===== src/rtl/am_insert_module.sv =====
// Alignment-marker inserter: passes coded blocks through with one cycle of latency
// and, once per N_BLOCKS period, emits an AM carrying lane id and BIP parity.
module am_insert_module #(
    parameter int LEN_CODED_BLOCK = 66,
    parameter int N_ALIGNER       = 20,
    parameter int NB_LANE_ID      = $clog2(N_ALIGNER),
    parameter int N_BLOCKS        = 16384
) (
    input  logic                       i_clock,
    input  logic                       i_reset,
    input  logic                       i_enable,
    input  logic                       i_valid,
    input  logic [LEN_CODED_BLOCK-1:0] i_data,
    input  logic [NB_LANE_ID-1:0]      i_lane_id,
    output logic                       o_ready,
    output logic [LEN_CODED_BLOCK-1:0] o_data,
    output logic                       o_valid,
    output logic                       o_am_flag
);
    localparam int NB_CNT = $clog2(N_BLOCKS);

    // M0,M1,M2 per lane from IEEE 802.3 Table 82-2
    localparam logic [23:0] AM_TABLE [0:19] = '{
        24'hC16821, 24'h9D718E, 24'h594BE8, 24'h4D957B, 24'hF50709,
        24'hDD14C2, 24'h9A4A26, 24'h7B4566, 24'hA02476, 24'h68C9FB,
        24'hFD6C99, 24'hB99155, 24'h5CB9B2, 24'h1AF8BD, 24'h83C7CA,
        24'h3536CD, 24'hC4314C, 24'hADD6B7, 24'h5F662A, 24'hC0F0E5
    };

    typedef enum logic {INSERT_AM, DATA} state_t;

    state_t                     r_state, w_next_state;
    logic [NB_CNT-1:0]          r_cnt;
    logic [7:0]                 r_bip;
    logic [LEN_CODED_BLOCK-1:0] r_data;
    logic                       r_valid, r_am;
    logic                       w_xfer, w_lane_ok;
    logic [23:0]                w_m;
    logic [7:0]                 w_bip3;
    logic [LEN_CODED_BLOCK-1:0] w_am;

    // Bit j covers transmission bits 2+j+8k; lanes 3/4 also absorb the sync header
    function automatic logic [7:0] bip_of(input logic [LEN_CODED_BLOCK-1:0] b);
        logic [7:0] p;
        p = '0;
        for (int j = 0; j < 8; j++)
            for (int k = 0; k < 8; k++)
                p[j] = p[j] ^ b[63-j-8*k];
        p[3] = p[3] ^ b[65];
        p[4] = p[4] ^ b[64];
        return p;
    endfunction

    assign w_lane_ok = (int'(i_lane_id) < N_ALIGNER) && (int'(i_lane_id) < 20);
    assign w_m       = w_lane_ok ? AM_TABLE[i_lane_id] : AM_TABLE[0];
    // bip[0] is transmitted first, so it lands in the byte MSB
    assign w_bip3    = {<<{r_bip}};
    assign w_am      = {2'b10, w_m, w_bip3, ~w_m, ~w_bip3};

    always_comb begin
        w_next_state = r_state;
        o_ready      = 1'b0;
        w_xfer       = 1'b0;
        case (r_state)
            INSERT_AM: begin
                if (i_enable) w_next_state = DATA;
            end
            DATA: begin
                o_ready = i_enable;
                w_xfer  = i_enable && i_valid;
                if (w_xfer && (r_cnt == NB_CNT'(N_BLOCKS - 2))) w_next_state = INSERT_AM;
            end
            default: w_next_state = INSERT_AM;
        endcase
    end

    always_ff @(posedge i_clock) begin
        if (i_reset) begin
            r_state <= INSERT_AM;
            r_cnt   <= '0;
            r_bip   <= '0;
            r_data  <= '0;
            r_valid <= 1'b0;
            r_am    <= 1'b0;
        end else begin
            r_valid <= 1'b0;
            r_am    <= 1'b0;
            if (i_enable) begin
                r_state <= w_next_state;
                if (r_state == INSERT_AM) begin
                    r_data  <= w_am;
                    r_valid <= 1'b1;
                    r_am    <= 1'b1;
                    r_cnt   <= '0;
                    r_bip   <= bip_of(w_am);
                end else if (w_xfer) begin
                    r_data  <= i_data;
                    r_valid <= 1'b1;
                    r_cnt   <= r_cnt + 1'b1;
                    r_bip   <= r_bip ^ bip_of(i_data);
                end
            end
        end
    end

    assign o_data    = r_data;
    assign o_valid   = r_valid;
    assign o_am_flag = r_am;
endmodule


===== config.mk =====
export PLATFORM = asap7
export DESIGN_NAME = am_insert_module
export DESIGN_NICKNAME = d
export VERILOG_FILES = /design/src/rtl/am_insert_module.sv
export SDC_FILE = /design/constraint.sdc
export NUM_CORES = 1
export LEC_CHECK = 0
export BUFFER_PORTS_ARGS = -buffer_cell BUFx4_ASAP7_75t_R
export CAP_MARGIN = 25
export CORE_UTILIZATION = 50
export CORNER = BC
export CTS_BUF_LIST = BUFx16f_ASAP7_75t_R
export CTS_CLUSTER_SIZE = 16
export DETAILED_ROUTE_END_ITERATION = 6
export PLACE_DENSITY = 0.75
export SLEW_MARGIN = 20
export SYNTH_ARGS = -nofsm -noshare
export SYNTH_HDL_FRONTEND = slang
export SYNTH_SLANG_ARGS = --single-unit

===== constraint.sdc =====
# times in ps, capacitances in fF
create_clock -name i_clock -period 220 [get_ports i_clock]
set_clock_uncertainty 10 [all_clocks]
set_input_delay 44 -clock i_clock [delete_from_list [all_inputs] [get_ports i_clock]]
set_output_delay 44 -clock i_clock [all_outputs]
set_load 1 [all_outputs]

==> run metrics, run 1 <==
row count 48; Hold-fix buffers, CTS 0; final hold slack 17.0 ps; GRT Overall Usage 0.122; fin cells 959; placed inst area 105 um2; pin count of the biggest net entering global routing 43; Post-synth top flop DFFHQNx1; CTS max path bufs 2; Seq/Total Area, Yosys 0.306; FF+latch count, synth 91; CTS tree done; Period minus WS final 216 ps; crit-path max FO 13; cell chain of the critical path INVx2, BUFx4f, AND2x2, BUFx4; worst flop-to-flop path startpoint r_cnt[3]; Max H-tree Level 3; routed vias 7,248; Yosys top cell area share 0.306; I/O Buffers 143; post-synth net total 787; via/cell ratio 7.56; Area growth syn-to-layout 24.6%; wire length of the first global-routing pass 3530 um; synth top area cells DFFHQNx1, XNOR2x2, OA21x2, AO21x1, INVx1; Power Density 17,900 nW/um2; # setup viols final 0; status finished, final reports clean; min-delay src i_reset; Initial Util 0.510; Filler cells 880; max_cap viols 0; diodes inserted 0; share of cells above drive strength 1 0.453; CTS Buf Count 9; Num Clock Sinks 91; CTS resizes 2; root buf cell BUFx16f; number of global-route vias before repair 6,594; clock transition at the registers of the reported paths 9 ps; count leader, synth INVx1; Final ANT Viol Nets 0; f_max 4630 MHz; Crit-path slowest cell DFFHQNx2; Commonest cells post-synth INVx1, DFFHQNx1, OA21x2, AO21x1, XNOR2x2; final wirelength 2330 um; Post-synth ARST share 0; WP data arrival 162 ps; Synth Warn # 1; Die Y 15.2 um; Layout Cell Area excl Fill 108 um2; Congestion Overflow GR 0; number of DRC markers in iteration 0 186; cell taking the most area after synthesis DFFHQNx1; RSZ-0062 raised after global routing false; die footprint 230 um2; accumulated negative setup slack 0 ps; Setup CP Type reg2out; synthesized area per cell 0.122 um2; CP startpoint kind flop; Setup Fix Bufs, Post-CTS 0; synth unique cells 36; Core Region 170 um2; nets 934; CP Buf/Inv Count 3; crit-path max cell delay 50 ps; drt first pass iters 3; Worst path top cell family by delay buffers and inverters; final weighted congestion in routability-driven placement 0.605; width of the die 15.2 um; worst skew pair latency 38 ps; Slew Limit Headroom 0.742; Cells after Synth 712; Final HPWL DP 1840 um; post-synthesis cell area 86.8 um2; Tot Pwr 0.00193 W; DP Cell Count 944; measured slew at the worst slew-check pin 82.5 ps; Crit. End Element primary output; crit share post-route 0.982; drc violations 0; drt wl/cell 2.43 um; Hold Vio Cnt, Final 0; min-delay worst type in2reg; I/O pin total 144; VDD IR-drop max 0.00567 V; worst setup path startpoint r_state; Final Max Slew Viols 0; Lkg Pwr 71.7 nW; Worst EP required 166 ps
==> cell families after synthesis <==
| family | synth area share |
|---|---|
| AND/OR/NAND/NOR | 0.174 |
| adder cells (fa/ha/maj) | 0.00151 |
| buffers and inverters | 0.102 |
| AO/OA/AOI/OAI | 0.298 |
| XOR/XNOR | 0.118 |
| flip-flops | 0.306 |
==> worst reg2reg max path: cells and delay by family, from the launching register on <==
kind	cells	stage delay (ps)
compound gates	1	20
flops	1	43
simple gates	5	127
==> state kept, by name, summed over array words and instances, names as in the netlist <==
name / count
o_am_flag: 1
o_data: 66
o_valid: 1
r_bip: 8
r_cnt: 14
r_state: 1
==> per-stage QoR <==
step / util / setup WS [ps]
2_1_floorplan: - / 9.04
3_3_place_gp: 0.616 / 7.84
3_5_place_dp: 0.616 / 5.62
4_1_cts: 0.636 / 0.210
5_1_grt: 0.636 / 0.379
6_report: 0.636 / 4.03
==> cell usage in the layout (no fill, tap or decap), drive strengths merged, types with 2 or more instances in the layout <==
master and instances:
AND2 25, AND3 37, AND4 2, AO21 53, AO22 2, AO221 10, AO222 5, AO32 7
AOI21 24, AOI211 2, AOI22 14, AOI221 3, BUF 199, DFFHQN 91, INV 113, NAND2 29
NOR2 22, NOR3 2, OA21 62, OA211 13, OA222 6, OAI21 23, OR2 6, OR3 35
OR4 9, XNOR2 51, XOR2 13
==> final timing paths <==
check	endpoint	slack [ps]	cells after the start
setup / recovery	o_ready	4	4
hold / removal	o_data[63]	17	2
setup reg to reg	r_cnt[8]	12	6
hold reg to reg	o_data[25]	32	1
==> per-layer routing <==
layer,vias to the layer above,wire length (um),global-route usage
M1,2707,-,-
M2,3856,833,0.282
M3,580,1100,0.242
M4,105,306,0.0338
M5,0,88,0.0338
M6,0,0,0
M7,-,0,0
==> report_power, final <==
group | total (W) | switching [W] | internal, W
combinational | 0.000603 | 0.000262 | 0.000341
clock | 0.000634 | 0.000254 | 0.000379
sequential | 0.000695 | 0.0000168 | 0.000678
total | 0.00193 | 0.000533 | 0.00140
==> area by class of cell <==
type | instances | area (um2) | area share
Timing Repair Buffer | 190 | 19.4 | 0.180
Multi-Input combinational cell | 460 | 51.4 | 0.475
Clock buffer | 9 | 2.89 | 0.0267
Inverter | 107 | 4.72 | 0.0437
Sequential cell | 91 | 26.6 | 0.246
Tap cell | 96 | 2.80 | 0.0259
Clock inverter | 6 | 0.335 | 0.00310
Power figures use the tool's default switching activity.
==> run 2: changes to the inputs <==
CELL_PAD_IN_SITES_DETAIL_PLACEMENT = 1   (was not set)
CELL_PAD_IN_SITES_GLOBAL_PLACEMENT = 1   (was not set)
CORE_UTILIZATION = 43   (was 50)
PLACE_DENSITY = not set   (was 0.75)
PLACE_DENSITY_LB_ADDON = 0.1   (was not set)
==> run 2 against run 1 <==
Clock power up 12%. Register-to-register slack better by 4 ps. Via count down 0.99%. Count of clock-buffer cells in the layout is 1 higher. Global-route usage shrank 0.71 points. Critical endpoint is now r_cnt[8]. Highest routed layer unchanged. Core utilization fell by 8.7 points. Setup slack improved by 12 ps. Non-clock buffer count stayed put. Combinational power about the same. Maximum frequency rose by 5.9%. Die area is 14% higher.
==> run metrics, run 2 (synthesized netlist as in run 1, its figures left out) <==
status finished, final reports clean (unchanged); Max H-tree Level 3 (unchanged); Congestion Overflow GR 0 (unchanged); WP data arrival 224 ps (was 162 ps); min-delay src i_data[18] (was i_reset); measured slew at the worst slew-check pin 83.6 ps (was 82.5 ps); GRT Overall Usage 0.115 (was 0.122); max_cap viols 0 (unchanged); Area growth syn-to-layout 25.6% (was 24.6%); Period minus WS final 204 ps (was 216 ps); diodes inserted 0 (unchanged); number of DRC markers in iteration 0 128 (was 186); die footprint 263 um2 (was 230 um2); M2 WL 952 um (was 833 um); GR M3 Demand/Resource 0.241 (was 0.242); DR WL M3 1250 um (was 1100 um); crit-path max cell delay 46 ps (was 50 ps); width of the die 16.2 um (was 15.2 um); most common cell after layout, fill and taps aside BUFx4 (unchanged); Crit-path slowest cell OR5x1 (was DFFHQNx2); via/cell ratio 7.41 (was 7.56); Slew Limit Headroom 0.739 (was 0.742); I/O Buffers 143 (unchanged); f_max 4910 MHz (was 4630 MHz); worst reg-to-reg setup slack 16 ps (was 12 ps); Final ANT Viol Nets 0 (unchanged); routed vias 7,176 (was 7,248); nets 934 (unchanged); reg2reg path depth 6 (unchanged); Power Density 18,400 nW/um2 (was 17,900 nW/um2); VDD IR-drop max 0.00574 V (was 0.00567 V); worst setup path startpoint r_cnt[4] (was r_state); CTS resizes 0 (was 2); share of cells above drive strength 1 0.451 (was 0.453); Num Clock Sinks 91 (unchanged); Setup Fix Bufs, Post-CTS 0 (unchanged); worst skew pair latency 39 ps (was 38 ps); Hold Vio Cnt, Final 0 (unchanged); global route hottest layer M2 (unchanged); final wirelength 2490 um (was 2330 um); pre-CTS setup slack 6.69 ps (was 5.62 ps); Hold-fix buffers, CTS 0 (unchanged); wire length of the first global-routing pass 3790 um (was 3530 um); fin cells 968 (was 959); final weighted congestion in routability-driven placement 0.578 (was 0.605); CP startpoint kind flop (unchanged); clock transition at the registers of the reported paths 11 ps (was 9 ps); sequential cell area 26.5 um2 (was 26.6 um2); Worst EP required 240 ps (was 166 ps); Die Y 16.2 um (was 15.2 um); max reg flops 66 (unchanged); final hold slack 16.4 ps (was 17.0 ps); cell chain of the critical path OR5x1, OR2x6, OR3x1, OR2x2, NAND2x1, OA211x2 (was INVx2, BUFx4f, AND2x2, BUFx4); crit path capture r_cnt[8] (was o_ready); most frequent cells in the layout BUFx4, INVx1, DFFHQNx1 (unchanged); Core Region 199 um2 (was 170 um2); # setup viols final 0 (unchanged); drc violations 0 (unchanged); Lkg Pwr 72.6 nW (was 71.7 nW); accumulated negative setup slack 0 ps (unchanged); pin count of the biggest net entering global routing 31 (was 43); Final HPWL DP 1940 um (was 1840 um); Crit. End Element flop (was primary output); root buf cell BUFx16f (unchanged); final worst slack 16.1 ps (was 4.03 ps); CTS max path bufs 2 (unchanged); drt wl/cell 2.58 um (was 2.43 um); Initial Util 0.437 (was 0.510); DP Cell Count 952 (was 944); routed wl M4 186 um (was 306 um); row count 52 (was 48); crit-path max FO 5 (was 13); I/O pin total 144 (unchanged); Filler cells 1,408 (was 880); CTS tree done (unchanged); crit share post-route 0.927 (was 0.982); worst flop-to-flop path startpoint r_cnt[4] (was r_cnt[3]); Setup CP Type reg2reg (was reg2out); number of global-route vias before repair 6,975 (was 6,594); Final Max Slew Viols 0 (unchanged); routing usage on M2 0.254 (was 0.282); CTS Buf Count 9 (unchanged); RSZ-0062 raised after global routing false (unchanged); M4 usage 0.0254 (was 0.0338); multi-input logic area 51.4 um2 (unchanged); drt first pass iters 4 (was 3); min-delay worst type in2reg (unchanged); R2R Path End r_cnt[8] (unchanged)
==> run 2: final cells by class <==
class | count | share of cell area
clock buffers | 10 | 0.0294
clock inverters | 6 | 0.00428
inverters | 107 | 0.0432
multi-input cells | 460 | 0.472
flip-flops and latches | 91 | 0.244
well taps | 104 | 0.0278
repair buffers | 190 | 0.180
==> run 2: critical path: cells and delay by family (launching register included) <==
kind,cells,cell delay (ps)
simple gates,5,123
flops,1,41
compound gates,1,20
==> run 2: stage by stage <==
stage	area [um2]	total power (W)	utilization
after floorplan	86.8	0.00113	-
after global placement	105	0.00131	0.530
final	109	0.00201	0.549
after global routing	109	0.00205	0.549
after CTS	109	0.00201	0.549
after detailed placement	105	0.00131	0.530
==> run 2: power by group <==
group / leakage (nW) / switching [W] / total [W] / internal [W]
registers: 14.8 / 0.0000167 / 0.000694 / 0.000677
clock network: 3.59 / 0.000282 / 0.000709 / 0.000427
logic: 54.2 / 0.000262 / 0.000604 / 0.000341
total: 72.6 / 0.000561 / 0.00201 / 0.00145
==> run 2: metal layers <==
metal  vias up  share of wire
M1        2708              -
M2        3951           0.38
M5           0          0.043
M3         413           0.50
M7           -              0
M4         104          0.075
M6           0              0
==> run 2: how the worst min path moves through the flow <==
stage | to | slack [ps] | cells after the start
floorplan | o_data[25] | 29 | 1
global placement | o_data[25] | 32 | 1
detailed placement | o_data[25] | 33 | 1
CTS | o_data[18] | 14 | 3
global route | o_data[65] | 15 | 2
finish | o_data[18] | 16 | 3
==> run 3: changes to the inputs <==
==> constraint.sdc (replaced) <==
# times in ps, capacitances in fF
create_clock -name i_clock -period 220 [get_ports i_clock]
set_clock_uncertainty 10 [all_clocks]
set_input_delay 33 -clock i_clock [delete_from_list [all_inputs] [get_ports i_clock]]
set_output_delay 33 -clock i_clock [all_outputs]
set_load 1 [all_outputs]
==> run 3 against run 2 <==
Clock power is 6.1% lower. Count of clock-buffer cells in the layout is 1 lower. Critical path depth stayed put. Worst hold slack worse by 11 ps. Cell area is 1.1% lower. Maximum frequency is 1.0% lower. Die area stayed put. Via count is 0.40% higher.
==> run metrics, run 3 (synthesized netlist as in run 1, its figures left out) <==
drt first pass iters 4 (unchanged); row count 52 (unchanged); routed vias 7,205 (was 7,176); Int Power 0.00140 W (was 0.00145 W); Congestion Overflow GR 0 (unchanged); status finished, final reports clean (unchanged); Levels on crit path 6 (unchanged); pre-CTS setup slack 10.1 ps (was 6.69 ps); Max H-tree Level 3 (unchanged); CP startpoint kind flop (unchanged); CP Buf/Inv Count 0 (unchanged); worst reg-to-reg setup slack 14 ps (was 16 ps); Final ANT Viol Nets 0 (unchanged); Crit-path slowest cell OR5x1 (unchanged); Slew Limit Headroom 0.747 (was 0.739); width of the die 16.2 um (unchanged); Period minus WS final 206 ps (was 204 ps); Setup Fix Bufs, Post-CTS 0 (unchanged); crit-path max FO 5 (unchanged); switching part of the total 0.284 (was 0.279); pin count of the biggest net entering global routing 34 (was 31); Num Clock Sinks 91 (unchanged); number of DRC markers in iteration 0 142 (was 128); Worst path top cell family by delay simple AND/OR/NAND/NOR gates (unchanged); Worst EP required 241 ps (was 240 ps); logic gate share of total power 0.305 (was 0.301); final wirelength 2530 um (was 2490 um); final hold slack 5.56 ps (was 16.4 ps); crit path capture r_cnt[8] (unchanged); Hold-fix buffers, CTS 0 (unchanged); Die Y 16.2 um (unchanged); most frequent cells in the layout BUFx4, INVx1, DFFHQNx1 (unchanged); clock transition at the registers of the reported paths 11 ps (about the same); via/cell ratio 7.51 (was 7.41); Area growth syn-to-layout 24.2% (was 25.6%); Setup CP Type reg2reg (unchanged); worst setup path startpoint r_cnt[3] (was r_cnt[4]); most common cell after layout, fill and taps aside BUFx4 (unchanged); I/O Buffers 143 (unchanged); Final HPWL DP 1950 um (was 1940 um); measured slew at the worst slew-check pin 81.1 ps (was 83.6 ps); reg2reg path depth 6 (unchanged); WP data arrival 227 ps (was 224 ps); nets 926 (was 934); max_cap viols 0 (unchanged); NetSw 0.000556 W (was 0.000561 W); Tot Pwr 0.00196 W (was 0.00201 W); f_max 4860 MHz (was 4910 MHz); number of global-route vias before repair 6,964 (was 6,975); I/O pin total 144 (unchanged); accumulated negative setup slack 0 ps (unchanged); wire length of the first global-routing pass 3820 um (was 3790 um); Power Density 18,200 nW/um2 (was 18,400 nW/um2); drt wl/cell 2.63 um (was 2.58 um); final worst slack 14.0 ps (was 16.1 ps); crit-path max cell delay 47 ps (was 46 ps); root buf cell BUFx16f (unchanged); DP Cell Count 944 (was 952); Hold Vio Cnt, Final 0 (unchanged); VDD IR-drop max 0.00615 V (was 0.00574 V); Final Max Slew Viols 0 (unchanged); CTS tree done (unchanged); R2R Path End r_cnt[8] (unchanged); GRT Overall Usage 0.116 (was 0.115); die footprint 263 um2 (unchanged); Initial Util 0.437 (unchanged); max reg flops 66 (unchanged); Core Region 199 um2 (unchanged); cell chain of the critical path OR5x1, OR2x6, OR3x1, OR2x2, NAND2x1, OA211x2 (unchanged); # setup viols final 0 (unchanged); diodes inserted 0 (unchanged); final weighted congestion in routability-driven placement 0.578 (about the same); Lkg Pwr 71.3 nW (was 72.6 nW); Clk pwr share 0.340 (was 0.353); min-delay worst type in2reg (unchanged); worst flop-to-flop path startpoint r_cnt[3] (was r_cnt[4]); drc violations 0 (unchanged); worst skew pair latency 38 ps (was 39 ps); sequential power share 0.354 (was 0.346); Crit. End Element flop (unchanged); share of cells above drive strength 1 0.449 (was 0.451); CTS Buf Count 9 (unchanged); crit share post-route 0.936 (was 0.927); RSZ-0062 raised after global routing false (unchanged); fin cells 960 (was 968); CTS max path bufs 2 (unchanged); Filler cells 1,416 (was 1,408); CTS resizes 0 (unchanged)
run 3: cell type report:
| type | count | area [um2] | share of cell area |
|---|---|---|---|
| clock buffer | 9 | 2.89 | 0.0268 |
| clock inverter | 7 | 0.539 | 0.00501 |
| inverter | 107 | 4.71 | 0.0437 |
| multi-input combinational | 460 | 51.4 | 0.477 |
| sequential | 91 | 26.5 | 0.246 |
| tap | 104 | 3.03 | 0.0281 |
| timing repair buffer | 182 | 18.6 | 0.173 |
run 3: metal layers:
layer  global-route usage  vias up  wire length [um]
M2                  0.257     3964               947
M6                      0        0                 0
M3                  0.241      431              1250
M4                 0.0287      118               210
M5                 0.0357        0               117
M7                      0        -                 0
M1                      -     2692                 -
run 3: power by group through the flow:
stage	combinational, W	sequential, W	clock, W
after floorplan	0.000421	0.000708	0
after global placement	0.000592	0.000710	0
after detailed placement	0.000597	0.000710	0
after CTS	0.000599	0.000695	0.000669
after global routing	0.000620	0.000695	0.000686
final	0.000598	0.000694	0.000666
run 3: worst min-delay path by stage:
stage,start,endpoint,slack (ps),cells after the start
floorplan,i_data[17],o_data[17],27,2
finish,i_data[65],o_data[65],6,2
CTS,i_data[18],o_data[18],4,3
global placement,o_data[25],o_data[25],30,1
global route,i_data[65],o_data[65],4,2
detailed placement,o_data[25],o_data[25],31,1
run 3: worst reg2reg max path: stages, from the launching register on:
cell      delay, ps
DFFHQNx1         44
OR5x1            47
OR2x6            25
OR3x1            25
OR2x2            20
NAND2x1           8
OA211x2          20
run 3: per-stage QoR:
| step | util | cell area (um2) |
|---|---|---|
| final | 0.542 | 108 |
| after global routing | 0.542 | 108 |
| after CTS | 0.542 | 108 |
| after detailed placement | 0.525 | 104 |
| after global placement | 0.525 | 104 |
| after floorplan | - | 86.8 |
